$ cat config.mk
export PLATFORM = asap7
export DESIGN_NAME = pistormx_txn_queue
export DESIGN_NICKNAME = d
export VERILOG_FILES = /design/src/rtl/pistormx_pkg.sv /design/src/rtl/pistormx_fifo_mem.sv /design/src/rtl/pistormx_txn_queue.sv
export SDC_FILE = /design/constraint.sdc
export NUM_CORES = 1
export LEC_CHECK = 0
export BUFFER_PORTS_ARGS = -buffer_cell BUFx4_ASAP7_75t_R
export CORE_ASPECT_RATIO = 1.4
export CORE_UTILIZATION = 50
export CORNER = BC
export CTS_CLUSTER_SIZE = 25
export DETAILED_ROUTE_END_ITERATION = 8
export PLACE_DENSITY = 0.72
export SLEW_MARGIN = 20
export SYNTH_ARGS = -nofsm -noshare
export SYNTH_HDL_FRONTEND = slang
export SYNTH_HIERARCHICAL = 1
export SYNTH_MINIMUM_KEEP_SIZE = 0
export SYNTH_SLANG_ARGS = --single-unit
$ cat constraint.sdc
# times in ps, capacitances in fF
create_clock -name M68K_CLK -period 592 [get_ports M68K_CLK]
set_input_delay 29.6 -clock M68K_CLK [delete_from_list [all_inputs] [get_ports M68K_CLK]]
set_output_delay 29.6 -clock M68K_CLK [all_outputs]
set_load 1 [all_outputs]
$ cat src/rtl/pistormx_pkg.sv
// Shared PistormX types: queued bus-operation record and Pi register map.
// Pure declarations, no logic.
package pistormx_pkg;

    localparam int TXN_AW = 23;
    localparam int TXN_DW = 16;

    typedef struct packed {
        logic [TXN_AW-1:0] a;
        logic              a0;
        logic              sz;
        logic              rw;
        logic [TXN_DW-1:0] wdata;
    } txn_t;

    localparam logic [1:0] REG_DATA    = 2'd0;
    localparam logic [1:0] REG_ADDR_LO = 2'd1;
    localparam logic [1:0] REG_ADDR_HI = 2'd2;
    localparam logic [1:0] REG_STATUS  = 2'd3;

endpackage

$ cat src/rtl/pistormx_fifo_mem.sv
// Transaction storage array: one synchronous write port, one asynchronous read port.
// Latency: write visible on the read port the cycle after the write edge; read is combinational.
// Backpressure: none here, the owner guarantees writes only target free slots.
module pistormx_fifo_mem
    import pistormx_pkg::*;
#(
    parameter int DEPTH = 4,
    parameter int WIDTH = $bits(txn_t),
    localparam int IW   = $clog2(DEPTH)
) (
    input  logic             M68K_CLK,
    input  logic             we,
    input  logic [IW-1:0]    waddr,
    input  logic [WIDTH-1:0] wdata,
    input  logic [IW-1:0]    raddr,
    output logic [WIDTH-1:0] rdata
);

    logic [WIDTH-1:0] mem [DEPTH];

    always_ff @(posedge M68K_CLK) begin
        if (we) begin
            mem[waddr] <= wdata;
        end
    end

    assign rdata = mem[raddr];

endmodule

$ cat src/rtl/pistormx_txn_queue.sv
// DEPTH-entry FIFO of 68K bus operations between the Pi front-end and the bus-cycle engine.
// Latency: push visible on op_valid next cycle when idle; op_done updates pi_rdata/pi_busy next cycle.
// Backpressure: pushes while full are dropped and flagged on pi_ovf; PISTORMX_POSTED_WRITE_EN frees pi_busy on writes.
module pistormx_txn_queue
    import pistormx_pkg::*;
#(
    parameter int DEPTH = 4,
    parameter int AW    = 23,
    parameter int DW    = 16,
    localparam int IW   = $clog2(DEPTH),
    localparam int PW   = IW + 1
) (
    input  logic          M68K_CLK,
    input  logic          RESET_n,
    input  logic          pi_push,
    input  logic [AW-1:0] pi_addr,
    input  logic          pi_a0,
    input  logic          pi_sz,
    input  logic          pi_rw,
    input  logic [DW-1:0] pi_wdata,
    input  logic          pi_ovf_clr,
    output logic [DW-1:0] pi_rdata,
    output logic          pi_busy,
    output logic          pi_full,
    output logic          pi_ovf,
    output logic [PW-1:0] pi_level,
    output logic          op_valid,
    output logic [AW-1:0] op_a,
    output logic          op_a0,
    output logic          op_sz,
    output logic          op_rw,
    output logic [DW-1:0] op_wdata,
    input  logic          op_ready,
    input  logic          op_done,
    input  logic [DW-1:0] op_rdata
);

    localparam int TW = AW + DW + 3;

    logic [PW-1:0] wp, rp;
    logic          inflight, inflight_rd;
    logic          empty, full, pop, push_ok, drop, rd_done;
    logic [TW-1:0] head;

    assign empty    = (wp == rp);
    assign full     = (wp[PW-1] != rp[PW-1]) && (wp[IW-1:0] == rp[IW-1:0]);
    assign op_valid = !empty && !inflight;
    assign pop      = op_valid && op_ready;
    // A pop in the same cycle frees the slot the full-queue push writes into.
    assign push_ok  = pi_push && (!full || pop);
    assign drop     = pi_push && full && !pop;
    assign rd_done  = op_done && inflight && inflight_rd;

    assign pi_full  = full;
    assign pi_level = wp - rp;

    pistormx_fifo_mem #(.DEPTH(DEPTH), .WIDTH(TW)) u_mem (
        .M68K_CLK (M68K_CLK),
        .we       (push_ok),
        .waddr    (wp[IW-1:0]),
        .wdata    ({pi_addr, pi_a0, pi_sz, pi_rw, pi_wdata}),
        .raddr    (rp[IW-1:0]),
        .rdata    (head)
    );

    assign {op_a, op_a0, op_sz, op_rw, op_wdata} = head;

    always_ff @(posedge M68K_CLK) begin
        if (!RESET_n) begin
            wp          <= '0;
            rp          <= '0;
            inflight    <= 1'b0;
            inflight_rd <= 1'b0;
            pi_ovf      <= 1'b0;
            pi_rdata    <= '0;
        end else begin
            if (push_ok) wp <= wp + 1'b1;
            if (pop) begin
                rp          <= rp + 1'b1;
                inflight    <= 1'b1;
                inflight_rd <= op_rw;
            end else if (op_done && inflight) begin
                inflight <= 1'b0;
            end
            if (rd_done) pi_rdata <= op_rdata;
            if (drop) pi_ovf <= 1'b1;
            else if (pi_ovf_clr) pi_ovf <= 1'b0;
        end
    end

`ifdef PISTORMX_POSTED_WRITE_EN
    // Reads still queued plus the read in flight; up to DEPTH+1.
    logic [PW:0] rd_cnt;
    logic        rd_inc;

    assign rd_inc = push_ok && pi_rw;

    always_ff @(posedge M68K_CLK) begin
        if (!RESET_n) begin
            rd_cnt <= '0;
        end else if (rd_inc && !rd_done) begin
            rd_cnt <= rd_cnt + 1'b1;
        end else if (rd_done && !rd_inc) begin
            rd_cnt <= rd_cnt - 1'b1;
        end
    end

    assign pi_busy = (rd_cnt != '0) || full;
`else
    assign pi_busy = !empty || inflight;
`endif

endmodule

; Word-level counts from Yosys, hierarchy flattened
; Memory sizes are Yosys's and may differ from the RTL's. A register that Yosys moved wholly into a read port is not among the register bits.
; Index checks and enable logic that the tools add are counted.
; W data, S select, Z words.
[classes]
n_eq_ne = 3
mux = 8
n_addsub = 3
n_reduce_logical = 16
[op_table]
columns = cell, n
row1 = $logic_and A1 B1 Y1, 8
row2 = $add A3 B1 Y3 const B, 2
row3 = $mux W1, 6
row4 = $logic_not A1 Y1, 4
row5 = $mux W2, 2
row6 = $reduce_bool A2 Y1, 2
row7 = $eq A3 B3 Y1, 1
row8 = $sub A3 B3 Y3, 1
row9 = $eq A2 B2 Y1, 1
row10 = $logic_or A1 B1 Y1, 2
row11 = $ne A1 B1 Y1, 1
[totals]
wordCells = 37
mem_bits_rw = 168
register_bits = 25
n_memories = 1
out_inout_bits = 65
[mem_list]
columns = memory, words, width, rd, rd_ports_with_merged_regs, wr, line
row1 = u_mem.mem, 4, 42, 1, 1, 1, pistormx_fifo_mem.sv:19  ; logic [WIDTH-1:0] mem [DEPTH];

; Depth between registers and ports, before layout
; Gate-level depths: netlist of run 1.
[logic_depth]
word_depth = 8
ltp_mapped = 10
depth_no_buf = 7

; Modules after synthesis
; Netlist of run 1, hierarchy kept.
[modules_own_cells]
columns = module, area_per_inst_um2, cells_per_inst, instances
row1 = pistormx_fifo_mem, 114.934, 933, 1
row2 = pistormx_txn_queue, 17.175, 134, 1

; Worst setup path before layout of run 1
; Ideal clock, no wire load.
[synth_path]
kind = flip-flop to flip-flop
from = register wp[0]
to = memory u_mem/mem[3][23] (netlist bit)
setup_slack_ps = 359.6
required_time_ps = 576.8
setup_time_ps = 15.2
arrival_ps = 217.2
path_stages_with_launch = 11
cell_sequence = DFFHQNx1 -> XNOR2x2 -> INVx4 -> OR4x1 -> AND2x2 -> BUFx6f -> AND3x4 -> BUFx12f -> BUFx12f -> NOR2x1 -> AO21x1
[synth_via]
elab_chain_cells = 8
elab_cells_between_ends = 11
[synth_rtl]
columns = item, line
row1 = "start, declared", pistormx_txn_queue.sv:40  ; logic [PW-1:0] wp, rp;
row2 = "start signal, assigned", pistormx_txn_queue.sv:77  ; if (push_ok) wp <= wp + 1'b1;
row3 = $eq A3 B3 Y1, pistormx_txn_queue.sv:45  ; assign empty = (wp == rp);
row4 = $logic_not A1 Y1, pistormx_txn_queue.sv:47  ; assign op_valid = !empty && !inflight;
row5 = $logic_and A1 B1 Y1, pistormx_txn_queue.sv:47
row6 = $logic_and A1 B1 Y1, pistormx_txn_queue.sv:48  ; assign pop = op_valid && op_ready;
row7 = $logic_or A1 B1 Y1 *, pistormx_txn_queue.sv:50  ; assign push_ok = pi_push && (!full || pop);
row8 = $logic_and A1 B1 Y1 *, pistormx_txn_queue.sv:50
row9 = named net push_ok, pistormx_txn_queue.sv:42  ; logic empty, full, pop, push_ok, drop, rd_done;
row10 = $mux W1 *, pistormx_fifo_mem.sv:22  ; if (we) begin
row11 = $mux W1 (not written as such) *, pistormx_fifo_mem.sv:23  ; mem[waddr] <= wdata;
row12 = "end, declared", pistormx_fifo_mem.sv:19
; The timed path passes the listed nets; every way through them passes the cells marked *.

; Worst setup path after layout of run 1
[layout_path]
from = register wp[0]
to = memory u_mem/mem[2][1] (netlist bit)
; The elaborated chain is that of the path after synthesis.

==> results of run 1 <==
tightest hold or removal path, delay by kind of cell:
family	cells	cell delay [ps]
compound gates	1	12
simple gates	1	13
buf+inv	2	29
cell families after synthesis:
logic type | share of synthesized area (%)
AO/OA/AOI/OAI | 24.3
XOR/XNOR | 0.850
flip-flops | 42.6
AND/OR/NAND/NOR | 20.8
buffers and inverters | 11.3
adder cells (fa/ha/maj) | 0.155
worst max-delay path by stage:
stage                      from                to  slack [ps]
after floorplan           wp[0]  u_mem/mem[3][23]         360
after global placement    rp[1]   u_mem/mem[2][5]         217
after detailed placement  rp[1]   u_mem/mem[2][5]         216
after CTS                 rp[1]             op_rw         207
after global routing      wp[0]   u_mem/mem[2][7]         202
final                     wp[0]   u_mem/mem[2][1]         220
report_power, final:
| part | switching [mW] | internal (mW) |
|---|---|---|
| sequential | 0.0835 | 0.718 |
| clock | 0.191 | 0.328 |
| combinational | 0.219 | 0.329 |
| total | 0.493 | 1.37 |
state kept, by name (all words and copies together) (netlist names):
register / count
inflight: 1
inflight_rd: 1
pi_ovf: 1
pi_rdata: 16
rp: 3
u_mem/mem: 168
wp: 3
metal layers:
metal	vias to the layer above	share of wire [%]
M1	3967	-
M6	0	0
M5	0	2.1
M2	5299	40
M7	-	0
M3	494	50
M4	68	8.2
cells in the final DEF, fill, tap and decap left out, types with 2 or more instances in the layout:
| master | instances |
|---|---|
| BUFx24 | 5 |
| INVx3 | 3 |
| INVx1 | 153 |
| OR4x1 | 44 |
| NOR2x1 | 44 |
| AND4x1 | 43 |
| BUFx16f | 2 |
| DFFHQNx1 | 193 |
| BUFx2 | 125 |
| OA211x2 | 60 |
| BUFx12 | 4 |
| BUFx4 | 129 |
| INVx2 | 3 |
| AND2x2 | 5 |
| OA21x2 | 128 |
| AO21x1 | 129 |
| AND3x1 | 5 |
| BUFx3 | 4 |
| NAND2x1 | 105 |
| BUFx10 | 18 |
| OR3x1 | 46 |
| XNOR2x2 | 5 |
| XOR2x2 | 2 |
| BUFx6f | 3 |
through the flow:
stage               power, mW  cells
floorplan                1.21   1067
global placement         1.34   1253
detailed placement       1.34   1253
CTS                      1.87   1394
global route             1.92   1413
finish                   1.87   1413
what timing repair did:
action                                  in CTS  in global routing
endpoints found under the hold margin      116                 15
hold buffers                               109                 15
endpoints found under the setup margin       0                  0
resized for setup                            0                  0
cell type report:
class / count / area [um2] / area share (%)
Clock inverter: 4 / 0.583 / 0.366
Inverter: 158 / 7.03 / 4.41
Tap cell: 140 / 4.08 / 2.56
Clock buffer: 28 / 6.68 / 4.19
Timing Repair Buffer: 263 / 23.9 / 15.0
Multi-Input combinational cell: 627 / 60.9 / 38.2
Sequential cell: 193 / 56.3 / 35.3
==> flow_metrics.tcl, run 1 <==
set metrics [dict create \
    dieHeight_um 21.2 \
    utilization_pct 61.8 \
    crit_chain "XNOR2x2 -> INVx4 -> OR4x1 -> AND2x2 -> NAND2x2 -> NOR2x1 -> OA21x2" \
    ios 129 \
    m4WireLength_um 234 \
    m2_usage_pct 23.5 \
    start_util_pct 51.2 \
    cp_data_arrival_time_ps 432 \
    reg2reg_depth 7 \
    async_flop_share_pct 0 \
    fin_area_um2 160 \
    critPathBufInv 1 \
    drtPass1Iterations 4 \
    fin_crit_ps 372 \
    drt-m2-wl_um 1140 \
    diodes 0 \
    port_buffers 128 \
    worstSetupStartpointType "flip-flop" \
    overflow 0 \
    cts_buffers 17 \
    routed_wirelength_um 2870 \
    cts.sink_count 193 \
    synth_ff_type "DFFHQNx1" \
    post-place-ws_ps 216 \
    wl_per_cell_um 2.03 \
    worst_pin_slew_ps 223 \
    setup_viol_count_final 0 \
    cap_violations 0 \
    crit_type "reg -> reg" \
    grt-busiest-layer "M2" \
    antenna_left 0 \
    wl_m3_um 1430 \
    end_kind "flip-flop" \
    routed-via-count 9828 \
    slew_headroom_pct 30.4 \
    ys_seq_area_share_pct 42.6 \
    finalSetupTns_ps 0 \
    leakage_nw 101 \
    required_ps 652 \
    syn-cell-area_um2 132 \
    yosysWarnings 33 \
    cts_setup_buffers 0 \
    rsz0062_at_grt "no" \
    synth_commonest_cells "DFFHQNx1 (193), INVx1 (155), AO21x1 (129)" \
    vias_per_cell 6.96 \
    r2r-end "u_mem/mem[2][1]" \
    clkLatencyLatePin_ps 65 \
    dieArea_um2 334 \
    clk_pin_slew_ps 14 \
    fin_skew_ps 5.71 \
    yosysUniqueCellTypes 31 \
    regToRegSetupSlack_ps 220 \
    synthesis.nets 1132 \
    cts_buffer_depth 2 \
    path_delay_family "simple AND/OR/NAND/NOR gates" \
    yosys.area.top_type_share_pct 42.6 \
    grtUsagem3_pct 21.1 \
    area_growth_pct 20.8 \
    hold_viol 0 \
    status "finished, final reports clean" \
    gp_congestion 0.526 \
    holdPathStages 4 \
    nNetsFinal 1325 \
    avgSynthCellArea_um2 0.124 \
    grt_pass1_wl_um 4450 \
    cp_max_fo 46 \
    whs_endpoint "u_mem/mem[1][4]" \
    crit_cells 7 \
    cts-htree-levels 4 \
    holdWs_ps 6.15 \
    hold_path.class "in -> reg" \
    synth_cells 1067 \
    core_area_um2 258 \
    cts_tree "built" \
    drv_slew 0 \
    drc 0 \
    period_share_pct 62.8 \
    grt_max_degree 131 \
    dp_hpwl_um 1570 \
    num_rows 70 \
    synth-seq-cells 193 \
    fmax_mhz 2690 \
    cpMaxStageDelayCell "NOR2x1" \
    die_w_um 15.7 \
    synthTopCellsByArea "DFFHQNx1 (43%), OA21x2 (9.9%), AO21x1 (8.5%)" \
    p_per_area_mw_per_mm2 11700 \
    placement.cell_area_um2 142 \
    r2r_start "wp[0]" \
    drive_gt1_share_pct 39.8 \
    hp-start "pi_wdata[4]" \
    critical_path.max_stage_delay_ps 91 \
    clockRootBuffer "BUFx4" \
    drt_iter0_drc 147 \
    peakVddDrop_mv 4.27 \
    yosysMostFrequentCell "DFFHQNx1" \
    fill_cells 1392 \
    grt_usage_pct 10.2 \
    fin_ws_ps 220 \
    yosysTopAreaCell "DFFHQNx1" \
    m4_usage_pct 2.60 \
    grt_pass1_vias 8898 \
]
Power figures use the tool's default switching activity.
==> run 2, diff against run 1 <==
Settings changed: ABC_AREA set to 1, PLACE_DENSITY 0.72 to 0.74.
Clock period 592 ps to 310 ps, I/O delays scaled along.
==> run 2 against run 1 <==
  * Routed wire length is 13% higher
  * Core utilization decreased by 2.7 points
  * Clock-buffer cell count down 4
  * Die area is 27% higher
  * First-iteration DRC count fell by 28%
  * Register-to-register slack got worse by 180 ps
  * Largest cell class unchanged
  * Highest routed layer unchanged
==> flow_metrics.tcl, run 2 <==
set metrics [dict create \
    largest_registers "u_mem/mem x168, pi_rdata x16" \
    ios 129 \
    dp_hpwl_um 2000 \
    vias_per_cell 6.38 \
    status "finished, final reports clean" \
    drtPass1Iterations 4 \
    syn-cell-area_um2 173 \
    holdWs_ps 3.95 \
    gp_congestion 0.536 \
    avgSynthCellArea_um2 0.129 \
    peakVddDrop_mv 11.5 \
    cts-htree-levels 4 \
    overflow 0 \
    holdPathStages 5 \
    ys_seq_area_share_pct 32.5 \
    clk_pin_slew_ps 12 \
    mostFrequentLayoutCell "OAI21x1" \
    synth-seq-cells 193 \
    drive_gt1_share_pct 27.3 \
    utilization_pct 59.1 \
    cts_tree "built" \
    worstSetupStartpointType "flip-flop" \
    end_kind "output pin" \
    largest_reg_flops 168 \
    whs_endpoint "u_mem/mem[2][24]" \
    hp-start "pi_addr[5]" \
    antenna_left 0 \
    cts.sink_count 193 \
    fin_crit_ps 299 \
    cts_buffers 17 \
    synthTopCellsByArea "DFFHQNx1 (33%), OAI21x1 (23%), NOR2x1 (11%)" \
    routed-via-count 11100 \
    grt_pass1_vias 11200 \
    routed_wirelength_um 3240 \
    drt_iter0_drc 106 \
    r2r-end "u_mem/mem[0][30]" \
    num_rows 81 \
    rsz0062_at_grt "no" \
    hold_path.class "in -> reg" \
    period_share_pct 96.5 \
    grt_max_degree 85 \
    drv_slew 0 \
    worst_pin_slew_ps 161 \
    synth_cells 1336 \
    leakage_nw 121 \
    cp_data_arrival_time_ps 284 \
    p_per_area_mw_per_mm2 18700 \
    wl_per_cell_um 1.87 \
    fill_cells 1743 \
    setup_viol_count_final 0 \
    fmax_mhz 3340 \
    synth_commonest_cells "OAI21x1 (343), INVx1 (240), NOR2x1 (215)" \
    synth_ff_type "DFFHQNx1" \
    slew_headroom_pct 49.8 \
    clockRootBuffer "BUFx8" \
    yosysTopAreaCell "DFFHQNx1" \
    drc 0 \
    fin_skew_ps 7.85 \
    yosysUniqueCellTypes 28 \
    ff_latch_area_um2 56.3 \
    yosysMostFrequentCell "OAI21x1" \
    core_area_um2 342 \
    yosys.area.top_type_share_pct 32.5 \
    crit_type "reg -> out" \
    grt_pass1_wl_um 5370 \
    die_w_um 17.7 \
    area_growth_pct 17.1 \
    port_buffers 128 \
    nNetsFinal 1625 \
    diodes 0 \
    cts_resized 0 \
    multi_input_area_um2 94.0 \
    regToRegSetupSlack_ps 42 \
    required_ps 295 \
    clkLatencyLatePin_ps 62 \
    yosysWarnings 33 \
    async_flop_share_pct 0 \
    cap_violations 0 \
    grt_usage_pct 9.57 \
    cp_max_fo 64 \
    r2r_start "rp[0]" \
    finalSetupTns_ps 0 \
    dieArea_um2 425 \
    top_register "u_mem/mem" \
    synthesis.nets 1401 \
    dieHeight_um 24.0 \
    layout_common_cells "OAI21x1 (343), INVx1 (237), NOR2x1 (215)" \
    hold_viol 0 \
    reg2reg_depth 9 \
    cts_buffer_depth 2 \
    start_util_pct 50.5 \
]
## run 2: metrics by stage
stage	cell area (um2)	worst slack [ps]	instances	power, mW
6_report	202	10.8	1734	3.78
5_1_grt	202	1.20	1734	3.89
4_1_cts	202	14.5	1734	3.80
3_5_place_dp	184	59.4	1560	2.64
3_3_place_gp	184	63.9	1560	2.62
2_1_floorplan	173	60.9	1336	2.43
## run 2: repair_timing
action,CTS,global route
setup buffers,0,0
endpoints found under the hold margin,193,0
hold buffers,143,0
## run 2: worst max-delay path by stage
stage | from | to | slack (ps) | cells past startpoint
detailed placement | rp[0] | u_mem/mem[3][21] | 59 | 8
global route | rp[0] | op_a[19] | 1 | 7
CTS | rp[0] | op_a0 | 15 | 6
global placement | rp[0] | u_mem/mem[3][19] | 64 | 8
finish | rp[0] | op_a[19] | 11 | 7
floorplan | rp[1] | u_mem/mem[0][10] | 61 | 10
## run 2: worst max-delay path, cell delays in order, from the launching register on
cell      delay [ps]
DFFHQNx1          55
INVx2             21
INVx3              9
BUFx6f            27
NOR2x1            23
NOR2x1            13
NOR2x1            10
BUFx4             19
## run 2: layout make-up
cell class / instances / share of cell area, %
repair buffers: 303 / 13.9
clock inverters: 7 / 0.302
clock buffers: 24 / 3.77
inverters: 246 / 5.42
multi-input cells: 799 / 46.4
well taps: 162 / 2.33
flip-flops and latches: 193 / 27.8
## run 2: cell families after synthesis
kind of cell / count (synthesis) / share of synthesized area, %
and+or+nand+nor: 421 / 28.6
AOI/OAI and AO/OA: 368 / 24.8
buffers and inverters: 344 / 13.1
DFF: 193 / 32.5
xor gates and xnor gates: 9 / 0.843
adders and majority gates: 1 / 0.118
## run 2: layer usage
metal | track usage, % | routed length (um) | vias up
M2 | 20.6 | 1240 | 6042
M3 | 20.7 | 1720 | 411
M1 | - | - | 4553
M6 | 0 | 0 | 0
M7 | 0 | 0 | -
M5 | 2.34 | 71 | 0
M4 | 2.70 | 213 | 62
## run 2: where the power goes
| part | total, mW | internal [mW] | leakage [nW] | switching (mW) |
|---|---|---|---|---|
| clock | 1.14 | 0.729 | 8.20 | 0.413 |
| combinational | 1.17 | 0.484 | 82.4 | 0.684 |
| sequential | 1.47 | 1.31 | 30.7 | 0.160 |
==> run 3, diff against run 2 <==
Settings changed: BUFFER_PORTS_ARGS -buffer_cell BUFx4_ASAP7_75t_R to unset, DONT_BUFFER_PORTS set to 1, PLACE_DENSITY 0.74 to 0.7.
==> run 3 against run 2 <==
  * Die area is the same
  * Maximum frequency grew 0.66%
  * Routed wire length grew 4.0%
  * Worst setup slack gained 2.0 ps
  * Clock-buffer cell count grew 3
  * First-iteration DRC count shrank 2.8%
  * Sequential power is essentially flat
  * Register-to-register slack lost 29 ps
  * Largest power group unchanged
==> flow_metrics.tcl, run 3 (synthesis gave the netlist of run 2 again) <==
set metrics [dict create \
    core_area_um2 342 \
    finalSetupTns_ps 0 \
    setup_viol_count_final 0 \
    place_inst 1440 \
    fin_crit_ps 297 \
    endpoint "u_mem/mem[3][14]" \
    period_share_pct 95.9 \
    reg2reg_depth 9 \
    drive_gt1_share_pct 29.7 \
    diodes 0 \
    drv_slew 0 \
    die_w_um 17.7 \
    leakage_nw 122 \
    clkLatencyLatePin_ps 62 \
    cts.sink_count 193 \
    cap_violations 0 \
    fin_skew_ps 5.71 \
    rsz0062_at_grt "no" \
    holdWs_ps 1.64 \
    cts-htree-levels 4 \
    path_delay_family "compound AO/OA/AOI/OAI gates" \
    gp_congestion 0.539 \
    hold_viol 0 \
    p_per_area_mw_per_mm2 18600 \
    dieArea_um2 425 \
    worst_pin_slew_ps 179 \
    routed-via-count 11500 \
    regToRegSetupSlack_ps 13 \
    grt_pass1_vias 11300 \
    r2r-end "u_mem/mem[3][14]" \
    required_ps 361 \
    fin_area_um2 203 \
    fmax_mhz 3370 \
    status "finished, final reports clean" \
    overflow 0 \
    drt_iter0_drc 103 \
    critical_path.max_stage_delay_ps 49 \
    peakVddDrop_mv 9.23 \
    nNetsFinal 1678 \
    cts_buffer_depth 2 \
    worstSetupStartpoint "wp[1]" \
    drtPass1Iterations 4 \
    drc 0 \
    fin_cells 1788 \
    layout_common_cells "OAI21x1 (343), BUFx2 (313), INVx1 (237)" \
    hold_path.class "in -> reg" \
    holdPathStages 5 \
    utilization_pct 59.3 \
    antenna_left 0 \
    r2r_start "wp[1]" \
    cts_tree "built" \
    cpMaxStageDelayCell "DFFHQNx1" \
    top_register "u_mem/mem" \
    worstSetupStartpointType "flip-flop" \
    start_util_pct 50.5 \
    placement.cell_area_um2 171 \
    wl_per_cell_um 1.88 \
    crit_cells 9 \
    clockRootBuffer "BUFx8" \
    cts_buffers 17 \
    dp_hpwl_um 1990 \
    ios 129 \
    mostFrequentLayoutCell "OAI21x1" \
    grt_pass1_wl_um 5480 \
    dieHeight_um 24.0 \
    critPathBufInv 2 \
    routed_wirelength_um 3370 \
    cp_max_fo 84 \
    clk_pin_slew_ps 13 \
    crit_type "reg -> reg" \
    vias_per_cell 6.42 \
    cp_data_arrival_time_ps 348 \
    grt_usage_pct 9.74 \
    slew_headroom_pct 44.0 \
    num_rows 81 \
    area_growth_pct 17.4 \
    port_buffers 0 \
    largest_reg_flops 168 \
    end_kind "flip-flop" \
    crit_chain "XNOR2x2 -> NAND2x2 -> AOI211x1 -> NOR2x2 -> NAND2x2 -> BUFx24 -> OAI21x1 -> OAI21x1 -> BUFx2" \
    grt_max_degree 85 \
    largest_registers "u_mem/mem x168, pi_rdata x16" \
]
## run 3: changes by cell type in the layout (fill, tap and decap cells not counted)
cell / change
INVx2: -1
BUFx6f: +6
BUFx3: +7
BUFx24: -1
BUFx4: -128
BUFx2: +170
BUFx4f: +1
INVx3: -2
INVx5: +1
BUFx12: +1
## run 3: per-layer routing
| metal | share of wire (%) | routed length (um) | global-route usage (%) |
|---|---|---|---|
| M2 | 38 | 1270 | 20.5 |
| M3 | 53 | 1790 | 21.6 |
| M4 | 6.9 | 233 | 2.73 |
| M5 | 2.2 | 74 | 2.11 |
| M6 | 0 | 0 | 0 |
| M7 | 0 | 0 | 0 |
## run 3: timing repair
item                                    in CTS  in global routing
endpoints found under the hold margin      193                  9
resized for setup                            0                  0
hold buffers                               295                 17
endpoints found under the setup margin       0                 21
setup buffers                                0                  4
## run 3: stage by stage
stage | setup slack (ps) | power (mW)
floorplan | 60.9 | 2.43
global placement | 34.7 | 2.47
detailed placement | 29.7 | 2.48
CTS | 4.61 | 3.78
global route | 10.9 | 3.88
finish | 12.8 | 3.77
## run 3: cell type report
cell class,count,area (um2)
multi-input combinational,799,94.0
clock buffer,27,8.06
inverter,246,11.0
sequential,193,56.3
clock inverter,5,0.496
timing repair buffer,356,28.5
tap,162,4.72
fill,1688,139
## run 3: report_power, final
group	internal (mW)	switching [mW]	leakage (nW)
clock network	0.759	0.413	8.49
registers	1.31	0.160	30.7
logic	0.436	0.691	82.5
## run 3: worst min-delay path, delay by kind of cell
kind / cells / cell delay [ps]
buffers and inverters: 3 / 41
and+or+nand+nor: 2 / 19
## run 3: worst min-delay path by stage
stage / endpoint / slack, ps / startpoint
finish: u_mem/mem[0][4] / 2 / pi_wdata[4]
global route: u_mem/mem[3][25] / 0.6 / pi_addr[6]
floorplan: u_mem/mem[3][0] / 20 / pi_wdata[0]
detailed placement: rp[0] / 16 / RESET_n
global placement: rp[0] / 16 / RESET_n
CTS: pi_rdata[11] / -16 / op_rdata[11]
